File: config.mk
export PLATFORM = ihp-sg13g2
export DESIGN_NAME = mips_multicycle_core
export DESIGN_NICKNAME = d
export VERILOG_FILES = /design/src/rtl/mips_pkg.sv /design/src/rtl/mips_regfile.sv /design/src/rtl/mips_multicycle_core.sv
export SDC_FILE = /design/constraint.sdc
export NUM_CORES = 2
export LEC_CHECK = 0
export BUFFER_PORTS_ARGS = -buffer_cell sg13g2_buf_2
export CORE_MARGIN = 20
export CORE_UTILIZATION = 53
export CTS_BUF_LIST = sg13g2_buf_8
export CTS_CLUSTER_DIAMETER = 60
export DETAILED_ROUTE_END_ITERATION = 12
export PLACE_DENSITY = 0.73
export SYNTH_ARGS = -nofsm -noshare
export SYNTH_HDL_FRONTEND = slang
export SYNTH_HIERARCHICAL = 1
export SYNTH_SLANG_ARGS = --single-unit
File: constraint.sdc
create_clock -name clock -period 2.6 [get_ports clock]
set_input_delay 0.26 -clock clock [delete_from_list [all_inputs] [get_ports clock]]
set_output_delay 0.26 -clock clock [all_outputs]
set_load 0.03 [all_outputs]
File: src/rtl/mips_pkg.sv
// Shared definitions for the multicycle MIPS core: opcode/funct codes,
// controller states and instruction field positions.
package mips_pkg;

    // Instruction field bit positions (independent of XLEN)
    localparam int OP_MSB  = 31;
    localparam int OP_LSB  = 26;
    localparam int RS_MSB  = 25;
    localparam int RS_LSB  = 21;
    localparam int RT_MSB  = 20;
    localparam int RT_LSB  = 16;
    localparam int RD_MSB  = 15;
    localparam int RD_LSB  = 11;
    localparam int SH_MSB  = 10;
    localparam int SH_LSB  = 6;
    localparam int FN_MSB  = 5;
    localparam int FN_LSB  = 0;
    localparam int IMM_MSB = 15;
    localparam int IMM_LSB = 0;
    localparam int TGT_MSB = 25;
    localparam int TGT_LSB = 0;

    // Primary opcodes
    localparam logic [5:0] OP_RTYPE = 6'h00;
    localparam logic [5:0] OP_J     = 6'h02;
    localparam logic [5:0] OP_BEQ   = 6'h04;
    localparam logic [5:0] OP_BNE   = 6'h05;
    localparam logic [5:0] OP_ADDI  = 6'h08;
    localparam logic [5:0] OP_LW    = 6'h23;
    localparam logic [5:0] OP_SW    = 6'h2B;
    localparam logic [5:0] OP_HALT  = 6'h3F;

    // R-type function codes
    localparam logic [5:0] FN_SLL = 6'h00;
    localparam logic [5:0] FN_SRL = 6'h02;
    localparam logic [5:0] FN_JR  = 6'h08;
    localparam logic [5:0] FN_ADD = 6'h20;
    localparam logic [5:0] FN_SUB = 6'h22;
    localparam logic [5:0] FN_AND = 6'h24;
    localparam logic [5:0] FN_OR  = 6'h25;
    localparam logic [5:0] FN_SLT = 6'h2A;

    typedef enum logic [2:0] {
        FETCH  = 3'd0,
        DECODE = 3'd1,
        EXEC   = 3'd2,
        MEM    = 3'd3,
        WB     = 3'd4,
        HALT   = 3'd5
    } state_t;

endpackage

File: src/rtl/mips_regfile.sv
// 32 x XLEN register file: two combinational read ports, one synchronous
// write port. Register 0 always reads zero and ignores writes.
module mips_regfile
    import mips_pkg::*;
#(
    parameter int XLEN = 32
) (
    input  logic            clock,
    input  logic            reset,
    input  logic [4:0]      raddr_a,
    input  logic [4:0]      raddr_b,
    output logic [XLEN-1:0] rdata_a,
    output logic [XLEN-1:0] rdata_b,
    input  logic            we,
    input  logic [4:0]      waddr,
    input  logic [XLEN-1:0] wdata
);

    logic [XLEN-1:0] regs_reg [32];

    // Clear every register on reset; otherwise write any register except $0
    always_ff @(posedge clock) begin
        if (reset) begin
            for (int i = 0; i < 32; i++) begin
                regs_reg[i] <= '0;
            end
        end else if (we && (waddr != 5'd0)) begin
            regs_reg[waddr] <= wdata;
        end
    end

    assign rdata_a = (raddr_a == 5'd0) ? '0 : regs_reg[raddr_a];
    assign rdata_b = (raddr_b == 5'd0) ? '0 : regs_reg[raddr_b];

endmodule

File: src/rtl/mips_multicycle_core.sv
// Multicycle MIPS subset core with req/ack instruction and data ports.
// Optional build macro MIPS_MC_PERF_EN adds cycle/retire counters.
module mips_multicycle_core
    import mips_pkg::*;
#(
    parameter int                 XLEN     = 32,
    parameter int                 ADDR_W   = 32,
    parameter logic [ADDR_W-1:0]  RESET_PC = '0
) (
    input  logic              clock,
    input  logic              reset,
    output logic              imem_req,
    output logic [ADDR_W-1:0] imem_addr,
    input  logic              imem_ack,
    input  logic [31:0]       imem_rdata,
    output logic              dmem_req,
    output logic              dmem_we,
    output logic [ADDR_W-1:0] dmem_addr,
    output logic [XLEN-1:0]   dmem_wdata,
    input  logic              dmem_ack,
    input  logic [XLEN-1:0]   dmem_rdata,
    output logic              halted,
    output logic              illegal,
    output logic [ADDR_W-1:0] pc_out
`ifdef MIPS_MC_PERF_EN
    ,
    output logic [31:0]       cycle_cnt,
    output logic [31:0]       retire_cnt
`endif
);

    state_t            state_reg, state_next;
    logic [ADDR_W-1:0] pc_reg, pc_next;
    logic [31:0]       ir_reg, ir_next;
    logic [XLEN-1:0]   a_reg, a_next, b_reg, b_next, imm_reg, imm_next;
    logic [XLEN-1:0]   alu_reg, alu_next, mdr_reg, mdr_next;
    logic              imem_req_reg, imem_req_next;
    logic [ADDR_W-1:0] imem_addr_reg, imem_addr_next;
    logic              dmem_req_reg, dmem_req_next, dmem_we_reg, dmem_we_next;
    logic [ADDR_W-1:0] dmem_addr_reg, dmem_addr_next;
    logic [XLEN-1:0]   dmem_wdata_reg, dmem_wdata_next;
    logic              illegal_reg, illegal_next;

    logic              rf_we;
    logic [4:0]        rf_waddr;
    logic [XLEN-1:0]   rf_wdata, rf_rdata_a, rf_rdata_b;

    logic [5:0]        opcode, funct;
    logic [4:0]        rs, rt, rd, shamt;
    logic [ADDR_W-1:0] pc_inc, br_tgt;
    logic [XLEN-1:0]   eff_addr;

    assign opcode   = ir_reg[OP_MSB:OP_LSB];
    assign rs       = ir_reg[RS_MSB:RS_LSB];
    assign rt       = ir_reg[RT_MSB:RT_LSB];
    assign rd       = ir_reg[RD_MSB:RD_LSB];
    assign shamt    = ir_reg[SH_MSB:SH_LSB];
    assign funct    = ir_reg[FN_MSB:FN_LSB];
    assign pc_inc   = pc_reg + ADDR_W'(1);
    assign br_tgt   = pc_inc + ADDR_W'($signed(ir_reg[IMM_MSB:IMM_LSB]));
    assign eff_addr = a_reg + imm_reg;

    mips_regfile #(.XLEN(XLEN)) u_regfile (
        .clock   (clock),
        .reset   (reset),
        .raddr_a (rs),
        .raddr_b (rt),
        .rdata_a (rf_rdata_a),
        .rdata_b (rf_rdata_b),
        .we      (rf_we),
        .waddr   (rf_waddr),
        .wdata   (rf_wdata)
    );

    // Controller state and datapath registers; reset abandons any transfer
    always_ff @(posedge clock) begin
        if (reset) begin
            state_reg      <= FETCH;
            pc_reg         <= RESET_PC;
            ir_reg         <= '0;
            a_reg          <= '0;
            b_reg          <= '0;
            imm_reg        <= '0;
            alu_reg        <= '0;
            mdr_reg        <= '0;
            imem_req_reg   <= 1'b0;
            imem_addr_reg  <= '0;
            dmem_req_reg   <= 1'b0;
            dmem_we_reg    <= 1'b0;
            dmem_addr_reg  <= '0;
            dmem_wdata_reg <= '0;
            illegal_reg    <= 1'b0;
        end else begin
            state_reg      <= state_next;
            pc_reg         <= pc_next;
            ir_reg         <= ir_next;
            a_reg          <= a_next;
            b_reg          <= b_next;
            imm_reg        <= imm_next;
            alu_reg        <= alu_next;
            mdr_reg        <= mdr_next;
            imem_req_reg   <= imem_req_next;
            imem_addr_reg  <= imem_addr_next;
            dmem_req_reg   <= dmem_req_next;
            dmem_we_reg    <= dmem_we_next;
            dmem_addr_reg  <= dmem_addr_next;
            dmem_wdata_reg <= dmem_wdata_next;
            illegal_reg    <= illegal_next;
        end
    end

    // Next-state, ALU and bus-request logic; a request is raised on the
    // same edge that enters FETCH/MEM so zero-wait memory costs one cycle
    always_comb begin
        state_next      = state_reg;
        pc_next         = pc_reg;
        ir_next         = ir_reg;
        a_next          = a_reg;
        b_next          = b_reg;
        imm_next        = imm_reg;
        alu_next        = alu_reg;
        mdr_next        = mdr_reg;
        imem_req_next   = imem_req_reg;
        imem_addr_next  = imem_addr_reg;
        dmem_req_next   = dmem_req_reg;
        dmem_we_next    = dmem_we_reg;
        dmem_addr_next  = dmem_addr_reg;
        dmem_wdata_next = dmem_wdata_reg;
        illegal_next    = illegal_reg;
        rf_we           = 1'b0;
        rf_waddr        = (opcode == OP_RTYPE) ? rd : rt;
        rf_wdata        = (opcode == OP_LW) ? mdr_reg : alu_reg;

        case (state_reg)
            FETCH: begin
                if (!imem_req_reg) begin
                    // first fetch after reset
                    imem_req_next  = 1'b1;
                    imem_addr_next = pc_reg;
                end else if (imem_ack) begin
                    imem_req_next = 1'b0;
                    ir_next       = imem_rdata;
                    state_next    = DECODE;
                end
            end
            DECODE: begin
                a_next     = rf_rdata_a;
                b_next     = rf_rdata_b;
                imm_next   = XLEN'($signed(ir_reg[IMM_MSB:IMM_LSB]));
                state_next = EXEC;
            end
            EXEC: begin
                state_next = WB;
                case (opcode)
                    OP_RTYPE: begin
                        case (funct)
                            FN_ADD: alu_next = a_reg + b_reg;
                            FN_SUB: alu_next = a_reg - b_reg;
                            FN_AND: alu_next = a_reg & b_reg;
                            FN_OR:  alu_next = a_reg | b_reg;
                            FN_SLT: alu_next = {{(XLEN-1){1'b0}}, ($signed(a_reg) < $signed(b_reg))};
                            FN_SLL: alu_next = b_reg << shamt;
                            FN_SRL: alu_next = b_reg >> shamt;
                            FN_JR: begin
                                pc_next    = ADDR_W'(a_reg);
                                state_next = FETCH;
                            end
                            default: begin
                                illegal_next = 1'b1;
                                state_next   = HALT;
                            end
                        endcase
                    end
                    OP_ADDI: alu_next = eff_addr;
                    OP_LW, OP_SW: begin
                        dmem_req_next  = 1'b1;
                        dmem_we_next   = (opcode == OP_SW);
                        dmem_addr_next = ADDR_W'(eff_addr);
                        if (opcode == OP_SW) begin
                            dmem_wdata_next = b_reg;
                        end
                        state_next = MEM;
                    end
                    OP_BEQ: begin
                        pc_next    = (a_reg == b_reg) ? br_tgt : pc_inc;
                        state_next = FETCH;
                    end
                    OP_BNE: begin
                        pc_next    = (a_reg != b_reg) ? br_tgt : pc_inc;
                        state_next = FETCH;
                    end
                    OP_J: begin
                        pc_next    = ADDR_W'(ir_reg[TGT_MSB:TGT_LSB]);
                        state_next = FETCH;
                    end
                    OP_HALT: state_next = HALT;
                    default: begin
                        illegal_next = 1'b1;
                        state_next   = HALT;
                    end
                endcase
            end
            MEM: begin
                if (dmem_ack) begin
                    dmem_req_next = 1'b0;
                    dmem_we_next  = 1'b0;
                    if (dmem_we_reg) begin
                        pc_next    = pc_inc;
                        state_next = FETCH;
                    end else begin
                        mdr_next   = dmem_rdata;
                        state_next = WB;
                    end
                end
            end
            WB: begin
                rf_we      = 1'b1;
                pc_next    = pc_inc;
                state_next = FETCH;
            end
            default: ; // HALT: everything frozen until reset
        endcase

        // Entering FETCH from a completed instruction starts the next fetch
        if ((state_next == FETCH) && (state_reg != FETCH)) begin
            imem_req_next  = 1'b1;
            imem_addr_next = pc_next;
        end
    end

    assign imem_req   = imem_req_reg;
    assign imem_addr  = imem_addr_reg;
    assign dmem_req   = dmem_req_reg;
    assign dmem_we    = dmem_we_reg;
    assign dmem_addr  = dmem_addr_reg;
    assign dmem_wdata = dmem_wdata_reg;
    assign halted     = (state_reg == HALT);
    assign illegal    = illegal_reg;
    assign pc_out     = pc_reg;

`ifdef MIPS_MC_PERF_EN
    logic retire_evt;
    assign retire_evt = (state_reg == WB) ||
                        ((state_reg == MEM) && (state_next == FETCH)) ||
                        ((state_reg == EXEC) && ((state_next == FETCH) ||
                         ((state_next == HALT) && !illegal_next)));

    // Free-running activity counters, both wrap
    always_ff @(posedge clock) begin
        if (reset) begin
            cycle_cnt  <= '0;
            retire_cnt <= '0;
        end else begin
            if (state_reg != HALT) begin
                cycle_cnt <= cycle_cnt + 32'd1;
            end
            if (retire_evt) begin
                retire_cnt <= retire_cnt + 32'd1;
            end
        end
    end
`endif

endmodule

Word level (Yosys, flattened, before mapping). Memory sizes are Yosys's and may differ from the RTL's. A register that Yosys moved wholly into a read port is not among the register bits. Index checks and enable logic that the tools add are counted.

Register bits: 311. RAM bits: 1024. Input port bits: 68. Output and inout port bits: 133. Logic and storage cells: 128. Memories kept: 1.

Memories: u_regfile.regs_reg (depth 32, bits a word 32, rd ports 2, clocked after memory_dff 2, wr ports 32, RTL line mips_regfile.sv:19) `logic [XLEN-1:0] regs_reg [32];`.

$add $sub $neg: 5. Magnitude comparators: 1. Equality and inequality tests: 26. Shifts and indexed selects: 2. Muxes and demuxes: 47. Bitwise logic cells: 4. Reduce and logical (&&, ||, !) cells: 27.

Operator list (count): 2-to-1 mux 32 bit (12); one-hot mux 32 bit (7 select lines) (1); one-hot mux 32 bit (4 select lines) (1); adder 32 bit (3); one-hot mux 32 bit (3 select lines) (1); one-hot mux 32 bit (2 select lines) (1); equality test 6 bit (second input constant) (8); adder 32 x 1 -> 32 bit (second input constant) (1); AND 32 bit (1); equality test 32 bit (1); < comparator 32 bit (1); inequality test 32 bit (1); OR 32 bit (1); OR reduction 32 bit (1); left shift 32 x 5 -> 32 bit (1); >> shifter 32 x 5 -> 32 bit (1); subtractor 32 bit (1); 2-to-1 mux 5 bit (6); AND reduction 3 bit (6); 2-to-1 mux 1 bit (15); one-hot mux 3 bit (5 select lines) (1); OR reduction 7 bit (2); equality test 6 x 2 -> 1 bit (second input constant) (2); equality test 6 x 3 -> 1 bit (second input constant) (2); 23 further kinds (41).

Depth between registers and ports, before layout.
Depth after elaboration: 9. Depth in mapped cells: 21.

By module. Netlist, hierarchy kept.

Modules (own cells, without submodules): mips_regfile (times used 1, cells each 5826, area an instance 112757.6 µm², seq. area each 48596.9 µm²); mips_multicycle_core (times used 1, cells each 3703, area an instance 47228.5 µm², seq. area each 15235.5 µm²).

Least setup slack after synthesis. OpenSTA, ideal clock, no wires.

Path kind: register to register. Start point: register pc_reg[3], in the netlist pc_out[3]. End point: register imem_addr_reg[29], in the netlist imem_addr[29]. Library setup time: 0.117 ns. Arrival: 2.562 ns. Data required time: 2.483 ns. Slack: -0.079 ns. Cell stages (with the launch flop): 22. Buffers on the path: 7. Period minus slack after synthesis: 2.679 ns. Cells stage by stage: dfrbpq_1 buf_8 and4_1 buf_8 nand4_1 buf_4 nor4_2 buf_8 and4_1 buf_2 and2_1 buf_2 a21oi_1 o21ai_1 and2_1 buf_1 and4_1 a22oi_1 xor2_1 a221oi_1 o21ai_1 and2_1.

Longest elaborated chain between the ends: 6.

RTL lines: start: declaration (RTL line mips_multicycle_core.sv:33) `logic [ADDR_W-1:0] pc_reg, pc_next;`; start signal: assignment (RTL line mips_multicycle_core.sv:95) `pc_reg <= pc_next;`; adder 32 x 1 -> 32 bit (*) (RTL line mips_multicycle_core.sv:59) `assign pc_inc = pc_reg + ADDR_W'(1);`; adder 32 bit (RTL line mips_multicycle_core.sv:60) `assign br_tgt = pc_inc + ADDR_W'($signed(ir_reg[IMM_MSB:IMM_LSB]));`; 2-to-1 mux 32 bit (on tied branches) (RTL line mips_multicycle_core.sv:189, mips_multicycle_core.sv:185); one-hot mux 32 bit (4 select lines) (RTL line mips_multicycle_core.sv:154) `case (opcode)`; one-hot mux 32 bit (3 select lines) (*) (RTL line mips_multicycle_core.sv:134) `case (state_reg)`; 2-to-1 mux 32 bit (*) (RTL line mips_multicycle_core.sv:225) `if ((state_next == FETCH) && (state_reg != FETCH)) begin`; end signal: assignment (RTL line mips_multicycle_core.sv:103) `imem_addr_reg <= imem_addr_next;`; end: declaration (RTL line mips_multicycle_core.sv:38) `logic [ADDR_W-1:0] imem_addr_reg, imem_addr_next;`.

Every way passes the cells marked *; elsewhere a longest branch is shown, timed or not. A chain may end at the register's enable or synchronous reset.

Final worst setup path.
Start point: register pc_reg[1], in the netlist pc_out[1]. End point: register imem_addr_reg[28], in the netlist imem_addr[28].

The elaborated chain is that of the path after synthesis.

==> flow_summary_export.csv <==
group,metric,value,unit
floorplan,ioPinCount,201,
floorplan,die_area,347400,um^2
status,failed_checks,"max-fanout violations, negative setup slack",
sta,final.min_clock_period,2.670,ns
synthesis,top_cells_by_count_synth,"nand2_1, dfrbpq_1, o21ai_1",
sta,share_of_the_clock_period_used_by_the_worst_path_after_layout,102.7,%
floorplan,fp.coreArea,298900,um^2
power_and_ir_drop,p_per_area,249.4,nW/um^2
sta,fmax,374.5,MHz
cts,clock-root-buffer,"buf_8",
setup_path,crit_arrival,3.05,ns
sta,setup_tns,-0.2417,ns
cts,tritoncts_num_sinks,1303,
sta,max_slew.worst_pin.slew,0.7372,ns
finish,fin_util,60.11,%
synthesis,synth-seq-cells,1303,
hold_path,hold_class,"input port to register",
placement,dp_hpwl,351.8,mm
power_and_ir_drop,p_leak,8.409,uW
floorplan,placementRows,144,
floorplan,fp.dieW,589.4,um
finish,post_route_cells_drive_above_1_share,10.90,%
placement,globalplace.congestion,0.6105,
synthesis,synth_most_common_cell,"nand2_1",
routing,routedWlPerCell,36.94,um
placement,dp_slack,-0.09534,ns
global_routing,initial_antenna_violation_count,2,
synthesis,share_of_the_synthesized_area_in_the_top_cell_type,39.90,%
flow_run,total_of_max_cap_violations,0,
finish,largest_reg_flops,992,
finish,num_antenna_cells,0,
synthesis,post-synth-top-area-cell,"dfrbpq_1",
sta,fanout_violations,1,
sta,final.setup_skew,0.02674,ns
routing,firstDrtPassIters,5,
synthesis,syn-mean-instance-area,16.79,um^2
finish,nNetsFinal,12030,
sta,finalMaxSlewViolations,0,
cts,cts_inserted_buffers,230,
setup_path,timing.critical_path.required,2.98,ns
sta,grt_setup_unrepaired,"yes",
finish,fin_cells,12030,
synthesis,yosys_warnings,4,
finish,layout.area.seq,63870,um^2
synthesis,synthDistinctLibCells,40,
setup_path,crit_path_end_kind,"register",
power_and_ir_drop,worst_vdd_ir,0.01130,V
sta,final-hold-violation-count,0,
global_routing,grt_pass1_vias,76810,
setup_path,worst-path-max-fanout,5,
synthesis,yosys_most_used_dff,"dfrbpq_1",
status,run_status,"finished, violations left",
routing,number_of_vias_per_cell,6.775,
cts,cts_buffer_depth,4,
sta,setup_ws,-0.06989,ns
floorplan,die-height,589.4,um
finish,area_delta_synth_final,12.30,%
cts,clk_pin_slew,0.03,ns
routing,route.antenna.remaining_nets,0,
routing,via_count,81520,
routing,drt_iter0_drc,7980,
cts,cts_max_level,5,
finish,final.fill_count,15470,
floorplan,initial_core_util,53.53,%
setup_path,setup.worst_path.class,"register to register",
global_routing,grt_max_degree,17,
routing,postRouteWirelength,444.4,mm
finish,multi_input_area,80760,um^2
placement,place.port_buffers,200,
routing,remaining_drc_errors,0,
cts,clk-insertion-delay-late,0.53,ns
floorplan,tapcell.inserted,0,
power_and_ir_drop,design_power_total,44810,uW
setup_path,crit_path_start_kind,"register",
global_routing,grt_pass1_wl,629.0,mm
synthesis,synth.yosys.seq_area_share,39.90,%
sta,finalSetupViolCount,9,
placement,dpl.cell_count,11540,
cts,cts_tree,"built",
synthesis,synth.top_cells.by_area,"dfrbpq_1, mux4_1, o21ai_1",
global_routing,globalRoute.totalOverflow,0,
global_routing,groute.usage.overall,15.83,%
sta,slew_headroom,70.60,%
synthesis,post_synth_instance_area,160000,um^2
synthesis,synthesis.instances,9529,
[final timing paths]
kind / end / slack [ns] / from / cells past startpoint
setup / recovery: imem_addr[28] / -0.07 / pc_out[1] / 19
hold / removal: ir_reg[23] / 0.13 / imem_ack / 4
setup reg to reg: imem_addr[28] / -0.07 / pc_out[1] / 19
hold reg to reg: dmem_wdata[20] / 0.29 / dmem_wdata[20] / 2
[through the flow]
step	hold slack (ns)	instance area, um^2
after floorplan	0.2601	169400
final	0.1343	179700
after CTS	0.03911	178500
after detailed placement	0.2858	170900
after global routing	0.04437	179700
after global placement	0.2763	170900
[cells in the final DEF (no fill, tap or decap), types with 67 or more instances in the layout]
cell | netlist | final
nor2b_1 | 159 | 152
nor3_1 | 98 | 90
dlygate4sd3_1 | 0 | 67
buf_1 | 566 | 1296
nand2b_1 | 988 | 986
o21ai_1 | 1267 | 1267
nor2_1 | 406 | 393
mux4_1 | 435 | 435
inv_1 | 102 | 130
dfrbpq_1 | 1303 | 1285
buf_2 | 180 | 491
mux2_1 | 480 | 480
and2_1 | 104 | 103
nand2_2 | 228 | 233
tiehi | 2 | 1303
nand2_1 | 1410 | 1405
xnor2_1 | 142 | 142
nand3_1 | 87 | 87
a221oi_1 | 164 | 164
a21oi_1 | 458 | 440
buf_8 | 244 | 356
buf_4 | 105 | 73
a22oi_1 | 253 | 253
[power by group]
group          internal [uW]  total, uW  switching, uW
clock                   7200      13000           5790
combinational           2070       4500           2420
sequential             27200      27300           90.0
total                  36500      44800           8310
[kinds of logic (layout without fill, tap and decap cells)]
| logic type | after synthesis | in the layout | share of synthesized area [%] |
|---|---|---|---|
| compound gates | 2190 | 2190 | 13.37 |
| xor+xnor | 185 | 185 | 1.678 |
| buf+inv | 1248 | 2449 | 9.836 |
| flops | 1303 | 1303 | 39.90 |
| mux | 915 | 915 | 15.80 |
| other cells | 2 | 1303 | 0.009073 |
| simple gates | 3686 | 3686 | 19.41 |
[layout make-up]
class                           count  share of cell area [%]
Inverter                          106                  0.3252
Timing Repair Buffer             2037                   10.41
Clock buffer                      250                   3.282
Sequential cell                  1303                   35.55
Clock inverter                     56                  0.2302
Multi-Input combinational cell   6976                   44.95
Tie cell                         1303                   5.263
[timing repair]
| item | 4_1_cts | 5_1_grt |
|---|---|---|
| endpoints found under the setup margin | 21 | 290 |
| hold buffers | 67 | 0 |
| pin swaps | 17 | 110 |
| setup buffers | 19 | 98 |
| gates resized for setup | 7 | 105 |
| endpoints found under the hold margin | 66 | 0 |
[routing by layer]
metal   vias to the layer above  wire length [um]  GRT usage [%]
Metal4                      240             48700          2.758
Metal5                        -              2859         0.2164
Metal3                     5128            194800          25.28
Metal1                    38000                 -              -
Metal2                    38140            198000          36.24
[worst max-delay path, cell delays in order (launching register included)]
cell      delay, ns
dfrbpq_2       0.21
and4_1         0.19
nand4_1        0.11
buf_4          0.12
buf_1          0.08
or4_1          0.23
nor2_2         0.11
xnor2_1        0.18
buf_1          0.13
and3_1         0.15
nand2_1        0.07
or3_1          0.19
a21oi_2        0.10
buf_2          0.12
buf_1          0.07
a22oi_1        0.07
xnor2_1        0.12
o21ai_1        0.15
nor2_1         0.06
nor3_1         0.08
Power figures use the tool's default switching activity.
